File: src/rtl/cpu_ctrl_pkg.sv
// cpu_ctrl_pkg
// Shared definitions for the LEGv8 multi-cycle control unit: sequencer
// state encoding, instruction class enum, opcode match/mask constants,
// ALUSrc/ALUOp codes, fault codes and the control bundle type together
// with the function that maps (state, class) onto that bundle.
package cpu_ctrl_pkg;

  typedef enum logic [2:0] {
    S_FETCH  = 3'd0,
    S_DECODE = 3'd1,
    S_EXEC   = 3'd2,
    S_MEM    = 3'd3,
    S_WB     = 3'd4,
    S_HALT   = 3'd5
  } state_t;

  // CLS_ILLEGAL is the all-zero value so a cleared class register reads as illegal.
  typedef enum logic [2:0] {
    CLS_ILLEGAL = 3'd0,
    CLS_RTYPE   = 3'd1,
    CLS_ITYPE   = 3'd2,
    CLS_LOAD    = 3'd3,
    CLS_STORE   = 3'd4,
    CLS_CBZ     = 3'd5,
    CLS_CBNZ    = 3'd6,
    CLS_UNCOND  = 3'd7
  } op_class_t;

  typedef enum logic [1:0] {
    FAULT_NONE    = 2'b00,
    FAULT_ILLEGAL = 2'b01,
    FAULT_TIMEOUT = 2'b10
  } fault_t;

  localparam logic [1:0] ALUSRC_REG   = 2'b00;
  localparam logic [1:0] ALUSRC_SEXT  = 2'b01;
  localparam logic [1:0] ALUSRC_IMM12 = 2'b10;

  localparam logic [1:0] ALUOP_ADD    = 2'b00;
  localparam logic [1:0] ALUOP_BRANCH = 2'b01;
  localparam logic [1:0] ALUOP_FUNC   = 2'b10;

  // Opcode match values; a mask bit of 0 marks a don't-care position.
  localparam logic [10:0] MASK_ALL  = 11'h7FF;
  localparam logic [10:0] OP_ADD    = 11'h458;
  localparam logic [10:0] OP_SUB    = 11'h658;
  localparam logic [10:0] OP_AND    = 11'h450;
  localparam logic [10:0] OP_ORR    = 11'h550;
  localparam logic [10:0] OP_ADDI   = 11'h488;
  localparam logic [10:0] OP_SUBI   = 11'h688;
  localparam logic [10:0] MASK_IMM  = 11'h7FE;
  localparam logic [10:0] OP_MOVZ   = 11'h694;
  localparam logic [10:0] MASK_MOVZ = 11'h7FC;
  localparam logic [10:0] OP_LDUR   = 11'h7C2;
  localparam logic [10:0] OP_STUR   = 11'h7C0;
  localparam logic [10:0] OP_CBZ    = 11'h5A0;
  localparam logic [10:0] OP_CBNZ   = 11'h5A8;
  localparam logic [10:0] MASK_CB   = 11'h7F8;
  localparam logic [10:0] OP_B      = 11'h0A0;
  localparam logic [10:0] MASK_B    = 11'h7E0;

  typedef struct packed {
    logic       mem_req;
    logic       pc_write;
    logic [1:0] alu_src;
    logic [1:0] alu_op;
    logic       b;
    logic       bz;
    logic       bnz;
    logic       mem_read;
    logic       mem_write;
    logic       mem_to_reg;
    logic       reg_write;
  } ctrl_t;

  function automatic logic is_branch(input op_class_t c);
    return (c == CLS_CBZ) || (c == CLS_CBNZ) || (c == CLS_UNCOND);
  endfunction

  // Control bundle presented while the sequencer sits in state s with class c.
  // The ack-dependent IRWrite and store PCWrite are added by the top level.
  function automatic ctrl_t ctrl_for(input state_t s, input op_class_t c);
    ctrl_t ctl;
    ctl = '0;
    if ((s == S_EXEC) || (s == S_MEM) || (s == S_WB)) begin
      case (c)
        CLS_RTYPE: begin
          ctl.alu_src = ALUSRC_REG;
          ctl.alu_op  = ALUOP_FUNC;
        end
        CLS_ITYPE: begin
          ctl.alu_src = ALUSRC_IMM12;
          ctl.alu_op  = ALUOP_FUNC;
        end
        CLS_LOAD, CLS_STORE: begin
          ctl.alu_src = ALUSRC_SEXT;
          ctl.alu_op  = ALUOP_ADD;
        end
        CLS_CBZ, CLS_CBNZ, CLS_UNCOND: begin
          ctl.alu_src = ALUSRC_REG;
          ctl.alu_op  = ALUOP_BRANCH;
        end
        default: ;
      endcase
    end
    case (s)
      S_FETCH: begin
        ctl.mem_req  = 1'b1;
        ctl.mem_read = 1'b1;
      end
      S_EXEC: begin
        ctl.b        = (c == CLS_UNCOND);
        ctl.bz       = (c == CLS_CBZ);
        ctl.bnz      = (c == CLS_CBNZ);
        ctl.pc_write = is_branch(c);
      end
      S_MEM: begin
        ctl.mem_req   = 1'b1;
        ctl.mem_read  = (c == CLS_LOAD);
        ctl.mem_write = (c == CLS_STORE);
      end
      S_WB: begin
        ctl.reg_write  = 1'b1;
        ctl.pc_write   = 1'b1;
        ctl.mem_to_reg = (c == CLS_LOAD);
      end
      default: ;
    endcase
    return ctl;
  endfunction

endpackage

File: src/rtl/multicycle_control_if.sv
// multicycle_control_if
// Bundle between the multi-cycle control unit and the LEGv8 datapath/memory.
//   Opcode   : Instruction[31:21] from the IR input
//   mem_ack  : memory completion
//   mem_req  : memory request (fetch or data access)
//   IRWrite, PCWrite, ALUSrc, ALUOp, B, BZ, BNZ,
//   MemRead, MemWrite, MemtoReg, RegWrite : datapath controls
// master = control unit, slave = datapath side.
interface multicycle_control_if;
  logic [10:0] Opcode;
  logic        mem_ack;
  logic        mem_req;
  logic        IRWrite;
  logic        PCWrite;
  logic [1:0]  ALUSrc;
  logic [1:0]  ALUOp;
  logic        B;
  logic        BZ;
  logic        BNZ;
  logic        MemRead;
  logic        MemWrite;
  logic        MemtoReg;
  logic        RegWrite;

  modport master (
    input  Opcode, mem_ack,
    output mem_req, IRWrite, PCWrite, ALUSrc, ALUOp, B, BZ, BNZ,
           MemRead, MemWrite, MemtoReg, RegWrite
  );

  modport slave (
    output Opcode, mem_ack,
    input  mem_req, IRWrite, PCWrite, ALUSrc, ALUOp, B, BZ, BNZ,
           MemRead, MemWrite, MemtoReg, RegWrite
  );
endinterface

File: src/rtl/opcode_class_decode.sv
// opcode_class_decode
// Purely combinational classifier: 11-bit LEGv8 opcode -> instruction class.
//   opcode   in  11 : Instruction[31:21]
//   op_class out  3 : class, CLS_ILLEGAL when no pattern matches
module opcode_class_decode
  import cpu_ctrl_pkg::*;
(
  input  logic [10:0] opcode,
  output op_class_t   op_class
);

  function automatic logic hit(input logic [10:0] op, input logic [10:0] match,
                               input logic [10:0] mask);
    return (op & mask) == match;
  endfunction

  // Patterns never overlap, so the priority order below is irrelevant.
  always_comb begin
    op_class = CLS_ILLEGAL;
    if (hit(opcode, OP_ADD, MASK_ALL) || hit(opcode, OP_SUB, MASK_ALL) ||
        hit(opcode, OP_AND, MASK_ALL) || hit(opcode, OP_ORR, MASK_ALL))
      op_class = CLS_RTYPE;
    else if (hit(opcode, OP_ADDI, MASK_IMM) || hit(opcode, OP_SUBI, MASK_IMM) ||
             hit(opcode, OP_MOVZ, MASK_MOVZ))
      op_class = CLS_ITYPE;
    else if (hit(opcode, OP_LDUR, MASK_ALL))
      op_class = CLS_LOAD;
    else if (hit(opcode, OP_STUR, MASK_ALL))
      op_class = CLS_STORE;
    else if (hit(opcode, OP_CBZ, MASK_CB))
      op_class = CLS_CBZ;
    else if (hit(opcode, OP_CBNZ, MASK_CB))
      op_class = CLS_CBNZ;
    else if (hit(opcode, OP_B, MASK_B))
      op_class = CLS_UNCOND;
  end

endmodule

File: src/rtl/multicycle_control.sv
// multicycle_control
// Multi-cycle FETCH/DECODE/EXEC/MEM/WB sequencer for the LEGv8 datapath.
//   clk         in          : clock
//   reset       in          : synchronous, active-high
//   bus         master      : opcode/ack in, memory request and datapath controls out
//   state       out 3       : current sequencer state (debug)
//   halted      out 1       : sticky fault flag, cleared only by reset
//   fault_code  out 2       : 00 none, 01 illegal opcode, 10 memory timeout
//   instr_count out CNT_W   : retired instructions, wraps
module multicycle_control
  import cpu_ctrl_pkg::*;
#(
  parameter int TIMEOUT = 15,
  parameter int CNT_W   = 32
) (
  input  logic                  clk,
  input  logic                  reset,
  multicycle_control_if.master  bus,
  output logic [2:0]            state,
  output logic                  halted,
  output logic [1:0]            fault_code,
  output logic [CNT_W-1:0]      instr_count
);

  localparam int WAIT_W = $clog2(TIMEOUT + 1);

  state_t             state_q;
  op_class_t          cls_q;
  op_class_t          cls_dec;
  ctrl_t              ctrl_q;
  fault_t             fault_q;
  logic               halted_q;
  logic [WAIT_W-1:0]  wait_q;
  logic [CNT_W-1:0]   count_q;

  logic acked;
  logic waiting;
  logic timed_out;
  logic store_ack;

  opcode_class_decode u_decode (
    .opcode   (bus.Opcode),
    .op_class (cls_dec)
  );

  // An ack only counts while a request is actually being presented; this also
  // ignores acks in the idle cycle straight after reset, where mem_req is still 0.
  assign acked     = ctrl_q.mem_req & bus.mem_ack;
  assign waiting   = ctrl_q.mem_req & ~bus.mem_ack;
  assign timed_out = waiting & (wait_q == WAIT_W'(TIMEOUT - 1));
  assign store_ack = (state_q == S_MEM) & (cls_q == CLS_STORE) & acked;

  // One-process sequencer. Controls are registered as the bundle of the state
  // being entered, so they line up with state_q and are all 0 right after reset.
  always_ff @(posedge clk) begin
    if (reset) begin
      state_q  <= S_FETCH;
      cls_q    <= CLS_ILLEGAL;
      ctrl_q   <= '0;
      fault_q  <= FAULT_NONE;
      halted_q <= 1'b0;
      wait_q   <= '0;
      count_q  <= '0;
    end else begin
      if (waiting) wait_q <= wait_q + WAIT_W'(1);
      case (state_q)
        S_FETCH: begin
          if (acked) begin
            state_q <= S_DECODE;
            cls_q   <= cls_dec;
            ctrl_q  <= ctrl_for(S_DECODE, cls_dec);
          end else if (timed_out) begin
            state_q  <= S_HALT;
            ctrl_q   <= '0;
            halted_q <= 1'b1;
            fault_q  <= FAULT_TIMEOUT;
          end else begin
            ctrl_q <= ctrl_for(S_FETCH, cls_q);
          end
        end
        S_DECODE: begin
          if (cls_q == CLS_ILLEGAL) begin
            state_q  <= S_HALT;
            ctrl_q   <= '0;
            halted_q <= 1'b1;
            fault_q  <= FAULT_ILLEGAL;
          end else begin
            state_q <= S_EXEC;
            ctrl_q  <= ctrl_for(S_EXEC, cls_q);
          end
        end
        S_EXEC: begin
          if (is_branch(cls_q)) begin
            state_q <= S_FETCH;
            ctrl_q  <= ctrl_for(S_FETCH, cls_q);
            wait_q  <= '0;
            count_q <= count_q + CNT_W'(1);
          end else if ((cls_q == CLS_LOAD) || (cls_q == CLS_STORE)) begin
            state_q <= S_MEM;
            ctrl_q  <= ctrl_for(S_MEM, cls_q);
            wait_q  <= '0;
          end else begin
            state_q <= S_WB;
            ctrl_q  <= ctrl_for(S_WB, cls_q);
          end
        end
        S_MEM: begin
          if (acked) begin
            if (cls_q == CLS_LOAD) begin
              state_q <= S_WB;
              ctrl_q  <= ctrl_for(S_WB, cls_q);
            end else begin
              state_q <= S_FETCH;
              ctrl_q  <= ctrl_for(S_FETCH, cls_q);
              wait_q  <= '0;
              count_q <= count_q + CNT_W'(1);
            end
          end else if (timed_out) begin
            state_q  <= S_HALT;
            ctrl_q   <= '0;
            halted_q <= 1'b1;
            fault_q  <= FAULT_TIMEOUT;
          end
        end
        S_WB: begin
          state_q <= S_FETCH;
          ctrl_q  <= ctrl_for(S_FETCH, cls_q);
          wait_q  <= '0;
          count_q <= count_q + CNT_W'(1);
        end
        S_HALT: begin
          ctrl_q <= '0;
        end
        default: begin
          state_q  <= S_HALT;
          ctrl_q   <= '0;
          halted_q <= 1'b1;
        end
      endcase
    end
  end

  // IRWrite and the store's PC update are the only outputs that follow mem_ack
  // combinationally: both must happen in the ack cycle itself, which is the
  // last cycle of the state, so the PC is written exactly once per store.
  assign bus.mem_req  = ctrl_q.mem_req;
  assign bus.IRWrite  = (state_q == S_FETCH) & acked;
  assign bus.PCWrite  = ctrl_q.pc_write | store_ack;
  assign bus.ALUSrc   = ctrl_q.alu_src;
  assign bus.ALUOp    = ctrl_q.alu_op;
  assign bus.B        = ctrl_q.b;
  assign bus.BZ       = ctrl_q.bz;
  assign bus.BNZ      = ctrl_q.bnz;
  assign bus.MemRead  = ctrl_q.mem_read;
  assign bus.MemWrite = ctrl_q.mem_write;
  assign bus.MemtoReg = ctrl_q.mem_to_reg;
  assign bus.RegWrite = ctrl_q.reg_write;

  assign state       = state_q;
  assign halted      = halted_q;
  assign fault_code  = fault_q;
  assign instr_count = count_q;

endmodule
File: src/flat_wrapper.sv
// flat-port wrapper written by rule: the top's interface ports become plain ports
module multicycle_control_flat import cpu_ctrl_pkg::*;
#(
  parameter int TIMEOUT = 15,
  parameter int CNT_W   = 32
)
  (clk, reset, state, halted, fault_code, instr_count, bus_Opcode, bus_mem_ack, bus_mem_req, bus_IRWrite, bus_PCWrite, bus_ALUSrc, bus_ALUOp, bus_B, bus_BZ, bus_BNZ, bus_MemRead, bus_MemWrite, bus_MemtoReg, bus_RegWrite);
  multicycle_control_if bus_i ();
  input  logic clk;
  input  logic reset;
  output logic [2:0] state;
  output logic halted;
  output logic [1:0] fault_code;
  output logic [CNT_W-1:0] instr_count;
  input wire logic [$bits(bus_i.Opcode)-1:0] bus_Opcode;
  input wire logic [$bits(bus_i.mem_ack)-1:0] bus_mem_ack;
  output wire logic [$bits(bus_i.mem_req)-1:0] bus_mem_req;
  output wire logic [$bits(bus_i.IRWrite)-1:0] bus_IRWrite;
  output wire logic [$bits(bus_i.PCWrite)-1:0] bus_PCWrite;
  output wire logic [$bits(bus_i.ALUSrc)-1:0] bus_ALUSrc;
  output wire logic [$bits(bus_i.ALUOp)-1:0] bus_ALUOp;
  output wire logic [$bits(bus_i.B)-1:0] bus_B;
  output wire logic [$bits(bus_i.BZ)-1:0] bus_BZ;
  output wire logic [$bits(bus_i.BNZ)-1:0] bus_BNZ;
  output wire logic [$bits(bus_i.MemRead)-1:0] bus_MemRead;
  output wire logic [$bits(bus_i.MemWrite)-1:0] bus_MemWrite;
  output wire logic [$bits(bus_i.MemtoReg)-1:0] bus_MemtoReg;
  output wire logic [$bits(bus_i.RegWrite)-1:0] bus_RegWrite;
  assign bus_i.Opcode = bus_Opcode;
  assign bus_i.mem_ack = bus_mem_ack;
  assign bus_mem_req = bus_i.mem_req;
  assign bus_IRWrite = bus_i.IRWrite;
  assign bus_PCWrite = bus_i.PCWrite;
  assign bus_ALUSrc = bus_i.ALUSrc;
  assign bus_ALUOp = bus_i.ALUOp;
  assign bus_B = bus_i.B;
  assign bus_BZ = bus_i.BZ;
  assign bus_BNZ = bus_i.BNZ;
  assign bus_MemRead = bus_i.MemRead;
  assign bus_MemWrite = bus_i.MemWrite;
  assign bus_MemtoReg = bus_i.MemtoReg;
  assign bus_RegWrite = bus_i.RegWrite;
  multicycle_control #(.TIMEOUT(TIMEOUT), .CNT_W(CNT_W)) u_core (.clk(clk), .reset(reset), .bus(bus_i), .state(state), .halted(halted), .fault_code(fault_code), .instr_count(instr_count));
endmodule
File: config.mk
export PLATFORM = asap7
export DESIGN_NAME = multicycle_control_flat
export DESIGN_NICKNAME = d
export VERILOG_FILES = /design/src/rtl/cpu_ctrl_pkg.sv /design/src/rtl/multicycle_control_if.sv /design/src/rtl/opcode_class_decode.sv /design/src/rtl/multicycle_control.sv /design/src/flat_wrapper.sv
export SDC_FILE = /design/constraint.sdc
export NUM_CORES = 1
export LEC_CHECK = 0
export ABC_CLOCK_PERIOD_IN_PS = 710
export BUFFER_PORTS_ARGS = -buffer_cell BUFx2_ASAP7_75t_R
export CAP_MARGIN = 20
export CORE_UTILIZATION = 60
export CORNER = TC
export CTS_BUF_LIST = BUFx16f_ASAP7_75t_R
export DETAILED_ROUTE_END_ITERATION = 7
export PLACE_DENSITY = 0.87
export SETUP_SLACK_MARGIN = 40.0
export SYNTH_ARGS = -nofsm -noshare
export SYNTH_HDL_FRONTEND = slang
export SYNTH_HIERARCHICAL = 1
export SYNTH_MINIMUM_KEEP_SIZE = 0
export SYNTH_SLANG_ARGS = --single-unit
export TNS_END_PERCENT = 30
File: constraint.sdc
# times in ps, capacitances in fF
create_clock -name clk -period 710 [get_ports clk]
set_input_delay 142 -clock clk [delete_from_list [all_inputs] [get_ports clk]]
set_output_delay 142 -clock clk [all_outputs]
set_load 3 [all_outputs]
; ---- Word-level counts from Yosys, hierarchy flattened
; Cells that the tools add are included.
[classes]
reduce_logical = 20
mul = 0
n_shift = 0
n_bitwise = 9
muxes = 43
n_eq_ne = 32
div_mod_pow = 0
add_sub_neg = 2
n_lt_le_gt_ge = 0
[ops]
columns = cell, count
row1 = $mux W32, 3
row2 = $pmux W32 S3, 1
row3 = $mux W13, 7
row4 = $eq A11 B11 Y1 const B, 6
row5 = $pmux W13 S5, 1
row6 = $mux W3, 14
row7 = $add A32 B1 Y32 const B, 1
row8 = $eq A10 B10 Y1 const B, 2
row9 = $mux W4, 5
row10 = $eq A3 B3 Y1 const B, 6
row11 = $pmux W3 S6, 1
row12 = $eq A8 B8 Y1 const B, 2
row13 = $pmux W4 S4, 1
row14 = $eq A3 B2 Y1 const B, 4
row15 = $mux W12, 1
row16 = $pmux W4 S3, 1
row17 = $reduce_and A4 Y1, 3
row18 = $eq A9 B9 Y1 const B, 1
row19 = $logic_or A1 B1 Y1, 8
row20 = $ne A2 B1 Y1 const B, 4
row21 = $and A1 B1 Y1, 6
row22 = $eq A3 B1 Y1 const B, 2
row23 = $eq A6 B3 Y1 const B, 1
row24 = $logic_not A3 Y1, 2
row25 = 15 further kinds, 23
[word_totals]
elab_cells = 123
memories = 0
out_inout_bits = 52
latchBits = 0
inputBits = 14
mem_bits_rw = 0
ff_bits = 58
romBits = 0

; ---- Depth between registers and ports, before layout
[logic_depth]
ltp_word = 8
depth_mapped = 8
depth_no_buf = 6

; ---- Hierarchy
; Netlist, hierarchy kept.
[modules_own_cells]
columns = mod, area_each_um2, instances, cells_each
row1 = multicycle_control, 49.047, 1, 408
row2 = opcode_class_decode, 2.654, 1, 30

; ---- Least setup slack after synthesis
; No wires, ideal clock.
[synth_path]
path_kind = input to output
startpoint = input port bus_mem_ack
endpoint = output port bus_IRWrite
t_required_ps = 568.0
t_arrival_ps = 225.7
stages = 3
setup_slack_ps = 342.3
cell_sequence = NAND2x1 OR3x1 INVx1
[synth_between]
elab_chain_cells = 2
[synth_rtl]
columns = element, line
row1 = from (decl), flat_wrapper.sv:16  ; input wire logic [$bits(bus_i.mem_ack)-1:0] bus_mem_ack;
row2 = $and A1 B1 Y1, multicycle_control.sv:48  ; assign acked = ctrl_q.mem_req & bus.mem_ack;
row3 = $and A1 B1 Y1, multicycle_control.sv:147  ; assign bus.IRWrite = (state_q == S_FETCH) & acked;
row4 = to (decl), flat_wrapper.sv:18  ; output wire logic [$bits(bus_i.IRWrite)-1:0] bus_IRWrite;
; No other way between the ends.

; ---- Worst setup path in the final report
[layout_path]
startpoint = register u_core.state_q[2] (netlist: u_core/state[2])
endpoint = output port bus_IRWrite
[layout_between]
elab_chain_cells = 2
[layout_rtl]
columns = element, line
row1 = from (decl), multicycle_control.sv:27  ; state_t state_q;
row2 = from (signal assigned), multicycle_control.sv:57  ; state_q <= S_FETCH;
row3 = from (signal assigned), multicycle_control.sv:69  ; state_q <= S_DECODE;
row4 = from (signal assigned), multicycle_control.sv:73  ; state_q <= S_HALT;
row5 = $logic_not A3 Y1, multicycle_control.sv:147
row6 = $and A1 B1 Y1, multicycle_control.sv:147
; No other way between the ends.

==> results.sh <==
export IMPL_outcome="complete, no violations"
export IMPL_internal_power_uw=221
export IMPL_path_clk_slew_ps=10
export IMPL_dp_final_hpwl_um=741
export IMPL_cp_num_buf_inv=3
export IMPL_setup_tns_ps=0
export IMPL_postCtsHoldBufs=0
export IMPL_ioPinCount=66
export IMPL_post_cts_setup_buffer_count=0
export IMPL_routed_wl_m3_um=503
export IMPL_fraction_of_layout_cells_with_a_size_suffix_above_1=0.329
export IMPL_post_drt_wl_per_cell_um=1.84
export IMPL_detailed_route_wire_length_mm=1.03
export IMPL_post_synthesis_cell_count=438
export IMPL_grt_first_pass_wirelength_mm=1.68
export IMPL_crit_type="flip-flop to output port"
export IMPL_synth_async_reset_ratio=0
export IMPL_fp_row_count=34
export IMPL_synth_ff_latch_count=58
export IMPL_finalWeightedCongestion=0.561
export IMPL_share_seq_of_total_power=0.370
export IMPL_setup_worst_path_end_class="output port"
export IMPL_setup_worst_path_start_class="flip-flop"
export IMPL_pin_count_of_the_biggest_net_entering_global_routing=40
export IMPL_vias_per_cell=7.49
export IMPL_post_route_drc_count=0
export IMPL_timing_critical_path_cells="INVx1 > OR3x1 > INVx1 > BUFx2"
export IMPL_synthesis_area_um2=51.7
export IMPL_number_of_global_route_vias_before_repair=3867
export IMPL_clk_insertion_delay_late_ps=46
export IMPL_dr_total_vias=4181
export IMPL_synth_seq_area_share=0.327
export IMPL_critical_path_top_delay_family="buffers and inverters"
export IMPL_yosys_top_cells_area="DFFHQNx1_ASAP7_75t_R, NOR2x1_ASAP7_75t_R, INVx1_ASAP7_75t_R"
export IMPL_n_antenna_cell=0
export IMPL_die_width_um=11.3
export IMPL_critical_path_slowest_cell="DFFHQNx1_ASAP7_75t_R"
export IMPL_grt_setup_unrepaired="false"
export IMPL_rr_worst_depth=5
export IMPL_critical_path_arrival_ps=300
export IMPL_clock_tree_buffer_depth=2
export IMPL_required_ps=568
export IMPL_power_frac_comb=0.144
export IMPL_timing_max_slew_rel_slack=0.219
export IMPL_tritoncts_num_buffers=9
export IMPL_p_sw_uw=79.6
export IMPL_synth_nets=452
export IMPL_grt_overflow_total=0
export IMPL_post_route_period_util=0.622
export IMPL_synth_top_area_frac=0.327
export IMPL_power_switching_share=0.265
export IMPL_detail_route_first_pass_iterations=4
export IMPL_ff2ff_setup_slack_ps=342
export IMPL_placement_io_buffers=65
export IMPL_maxCapViolations=0
export IMPL_synthToLayoutAreaGrowth_pct=15.5
export IMPL_report_final_setup_viol=0
export IMPL_timing_worst_slew_pin_value_ps=250
export IMPL_power_density_nw_per_um2=5030
export IMPL_finalNetCount=499
export IMPL_clock_period_minus_worst_slack_ps=442
export IMPL_hold_violations=0
export IMPL_wire_length_on_m2_um=370
export IMPL_timing_critical_path_depth=4
export IMPL_power_clock_fraction=0.486
export IMPL_die_y_um=11.3
export IMPL_floorplan_initialDensity=0.610
export IMPL_avgSynthCellArea_um2=0.118
export IMPL_synth_distinct_cells=37
export IMPL_global_route_usage_total=0.101
export IMPL_cts_htree_levels=3
export IMPL_fmax_mhz=2260
export IMPL_holdCritPathClass="flip-flop to flip-flop"
export IMPL_cts_tree="done"
export IMPL_synth_area_leader="DFFHQNx1_ASAP7_75t_R"
export IMPL_detailroute_wirelength_m4_um=116
export IMPL_yosys_most_used_dff="DFFHQNx1_ASAP7_75t_R"
export IMPL_initial_drc_count=141
export IMPL_totalPowerFinal_uw=300
export IMPL_crit_path_max_incr_delay_ps=93
export IMPL_clock_sinks=58
export IMPL_leakage_nw=56.9
export IMPL_maximum_fanout_along_the_worst_path=13
export IMPL_cpMostUsedCell="INVx1_ASAP7_75t_R"
export IMPL_route_antenna_remaining_nets=0
export IMPL_post_synth_top_count_cell="INVx1_ASAP7_75t_R"
export IMPL_peakVddDrop_v=0.00212
export IMPL_timing_final_max_slew_violations=0
export IMPL_worst_clock_skew_ps=3.05
export IMPL_ys_warnings_count=34
export IMPL_synthTopCellsByCount="INVx1_ASAP7_75t_R, DFFHQNx1_ASAP7_75t_R, NOR2x1_ASAP7_75t_R"
export IMPL_cells_on_worst_hold_path=1
export IMPL_ctsRootBufferMaster="BUFx16f_ASAP7_75t_R"
export IMPL_postCtsResizedCells=0
export IMPL_floorplan_die_area_um2=127
export IMPL_hold_worst_slack_ps=62.8
export IMPL_core_um2=84.8
power groups by stage:
stage | clock network, mW | registers, mW | logic, mW
floorplan | 0 | 0.109 | 0.0404
global placement | 0 | 0.113 | 0.0424
detailed placement | 0 | 0.113 | 0.0428
CTS | 0.146 | 0.111 | 0.0430
global route | 0.150 | 0.111 | 0.0449
finish | 0.146 | 0.111 | 0.0432
sequential cells by signal, indices dropped and copies added (netlist names):
name,count
u_core/ctrl_q,1
u_core/bus.MemWrite,1
u_core/bus.ALUOp,2
u_core/bus.RegWrite,1
u_core/wait_q,4
u_core/bus.MemRead,1
u_core/bus.B,1
u_core/state,3
u_core/bus.BNZ,1
u_core/bus.ALUSrc,2
u_core/bus.BZ,1
u_core/bus.MemtoReg,1
u_core/cls_q,3
u_core/fault_code,2
u_core/instr_count,32
u_core/halted,1
u_core/bus.mem_req,1
final timing paths:
kind / startpoint / endpoint
setup / recovery: u_core/state[2]$_SDFFE_PP0N_ / bus_IRWrite
hold / removal: u_core/instr_count[17]$_SDFFE_PP0P_ / u_core/instr_count[17]$_SDFFE_PP0P_
setup reg to reg: u_core/instr_count[2]$_SDFFE_PP0P_ / u_core/instr_count[29]$_SDFFE_PP0P_
hold reg to reg: u_core/instr_count[17]$_SDFFE_PP0P_ / u_core/instr_count[17]$_SDFFE_PP0P_
cell usage in the layout (no fill, tap or decap), types with 8 or more instances in the layout:
cell / instances
AND2x2_ASAP7_75t_R: 12
AND3x1_ASAP7_75t_R: 15
AND4x1_ASAP7_75t_R: 11
AND5x1_ASAP7_75t_R: 15
AO21x1_ASAP7_75t_R: 27
BUFx16f_ASAP7_75t_R: 10
BUFx2_ASAP7_75t_R: 65
DFFHQNx1_ASAP7_75t_R: 58
INVx1_ASAP7_75t_R: 71
NAND2x1_ASAP7_75t_R: 12
NOR2x1_ASAP7_75t_R: 37
NOR3x1_ASAP7_75t_R: 8
OA211x2_ASAP7_75t_R: 14
OA21x2_ASAP7_75t_R: 15
OR2x2_ASAP7_75t_R: 16
OR3x1_ASAP7_75t_R: 28
OR4x1_ASAP7_75t_R: 18
stage by stage:
step            util  cells  setup WS [ps]  cell area [um2]
5_1_grt        0.704    558            261             59.7
6_report       0.704    558            268             59.7
2_1_floorplan      -    438            342             51.7
3_5_place_dp   0.662    542            234             56.1
3_3_place_gp   0.662    542            241             56.1
4_1_cts        0.704    558            270             59.7
worst register-to-register path, delay by kind of cell, from the launching register on:
family	cells	stage delay [ps]
DFF	1	63
and+or+nand+nor	4	274
AOI/OAI and AO/OA	1	25
routing by layer:
metal,share of wire,vias up,track usage
M3,0.49,323,0.206
M7,0,-,0
M4,0.11,37,0.0336
M5,0.037,0,0.0395
M1,-,1628,-
M6,0,0,0
M2,0.36,2193,0.216
cell type report:
cell class	count	area (um2)
Clock buffer	10	3.21
Clock inverter	6	0.365
Fill cell	442	25.1
Inverter	72	3.18
Multi-Input combinational cell	278	29.2
Sequential cell	58	16.9
Tap cell	68	1.98
Timing Repair Buffer	66	4.83
cells by family (layout without fill, tap and decap cells):
group	Yosys count	count (layout)	synth area share
AND/OR/NAND/NOR	182	182	0.341
AO/OA/AOI/OAI	92	92	0.212
buffers and inverters	102	154	0.108
XOR/XNOR	4	4	0.0124
flip-flops	58	58	0.327
Note: power is estimated with default switching activity, not from simulation.
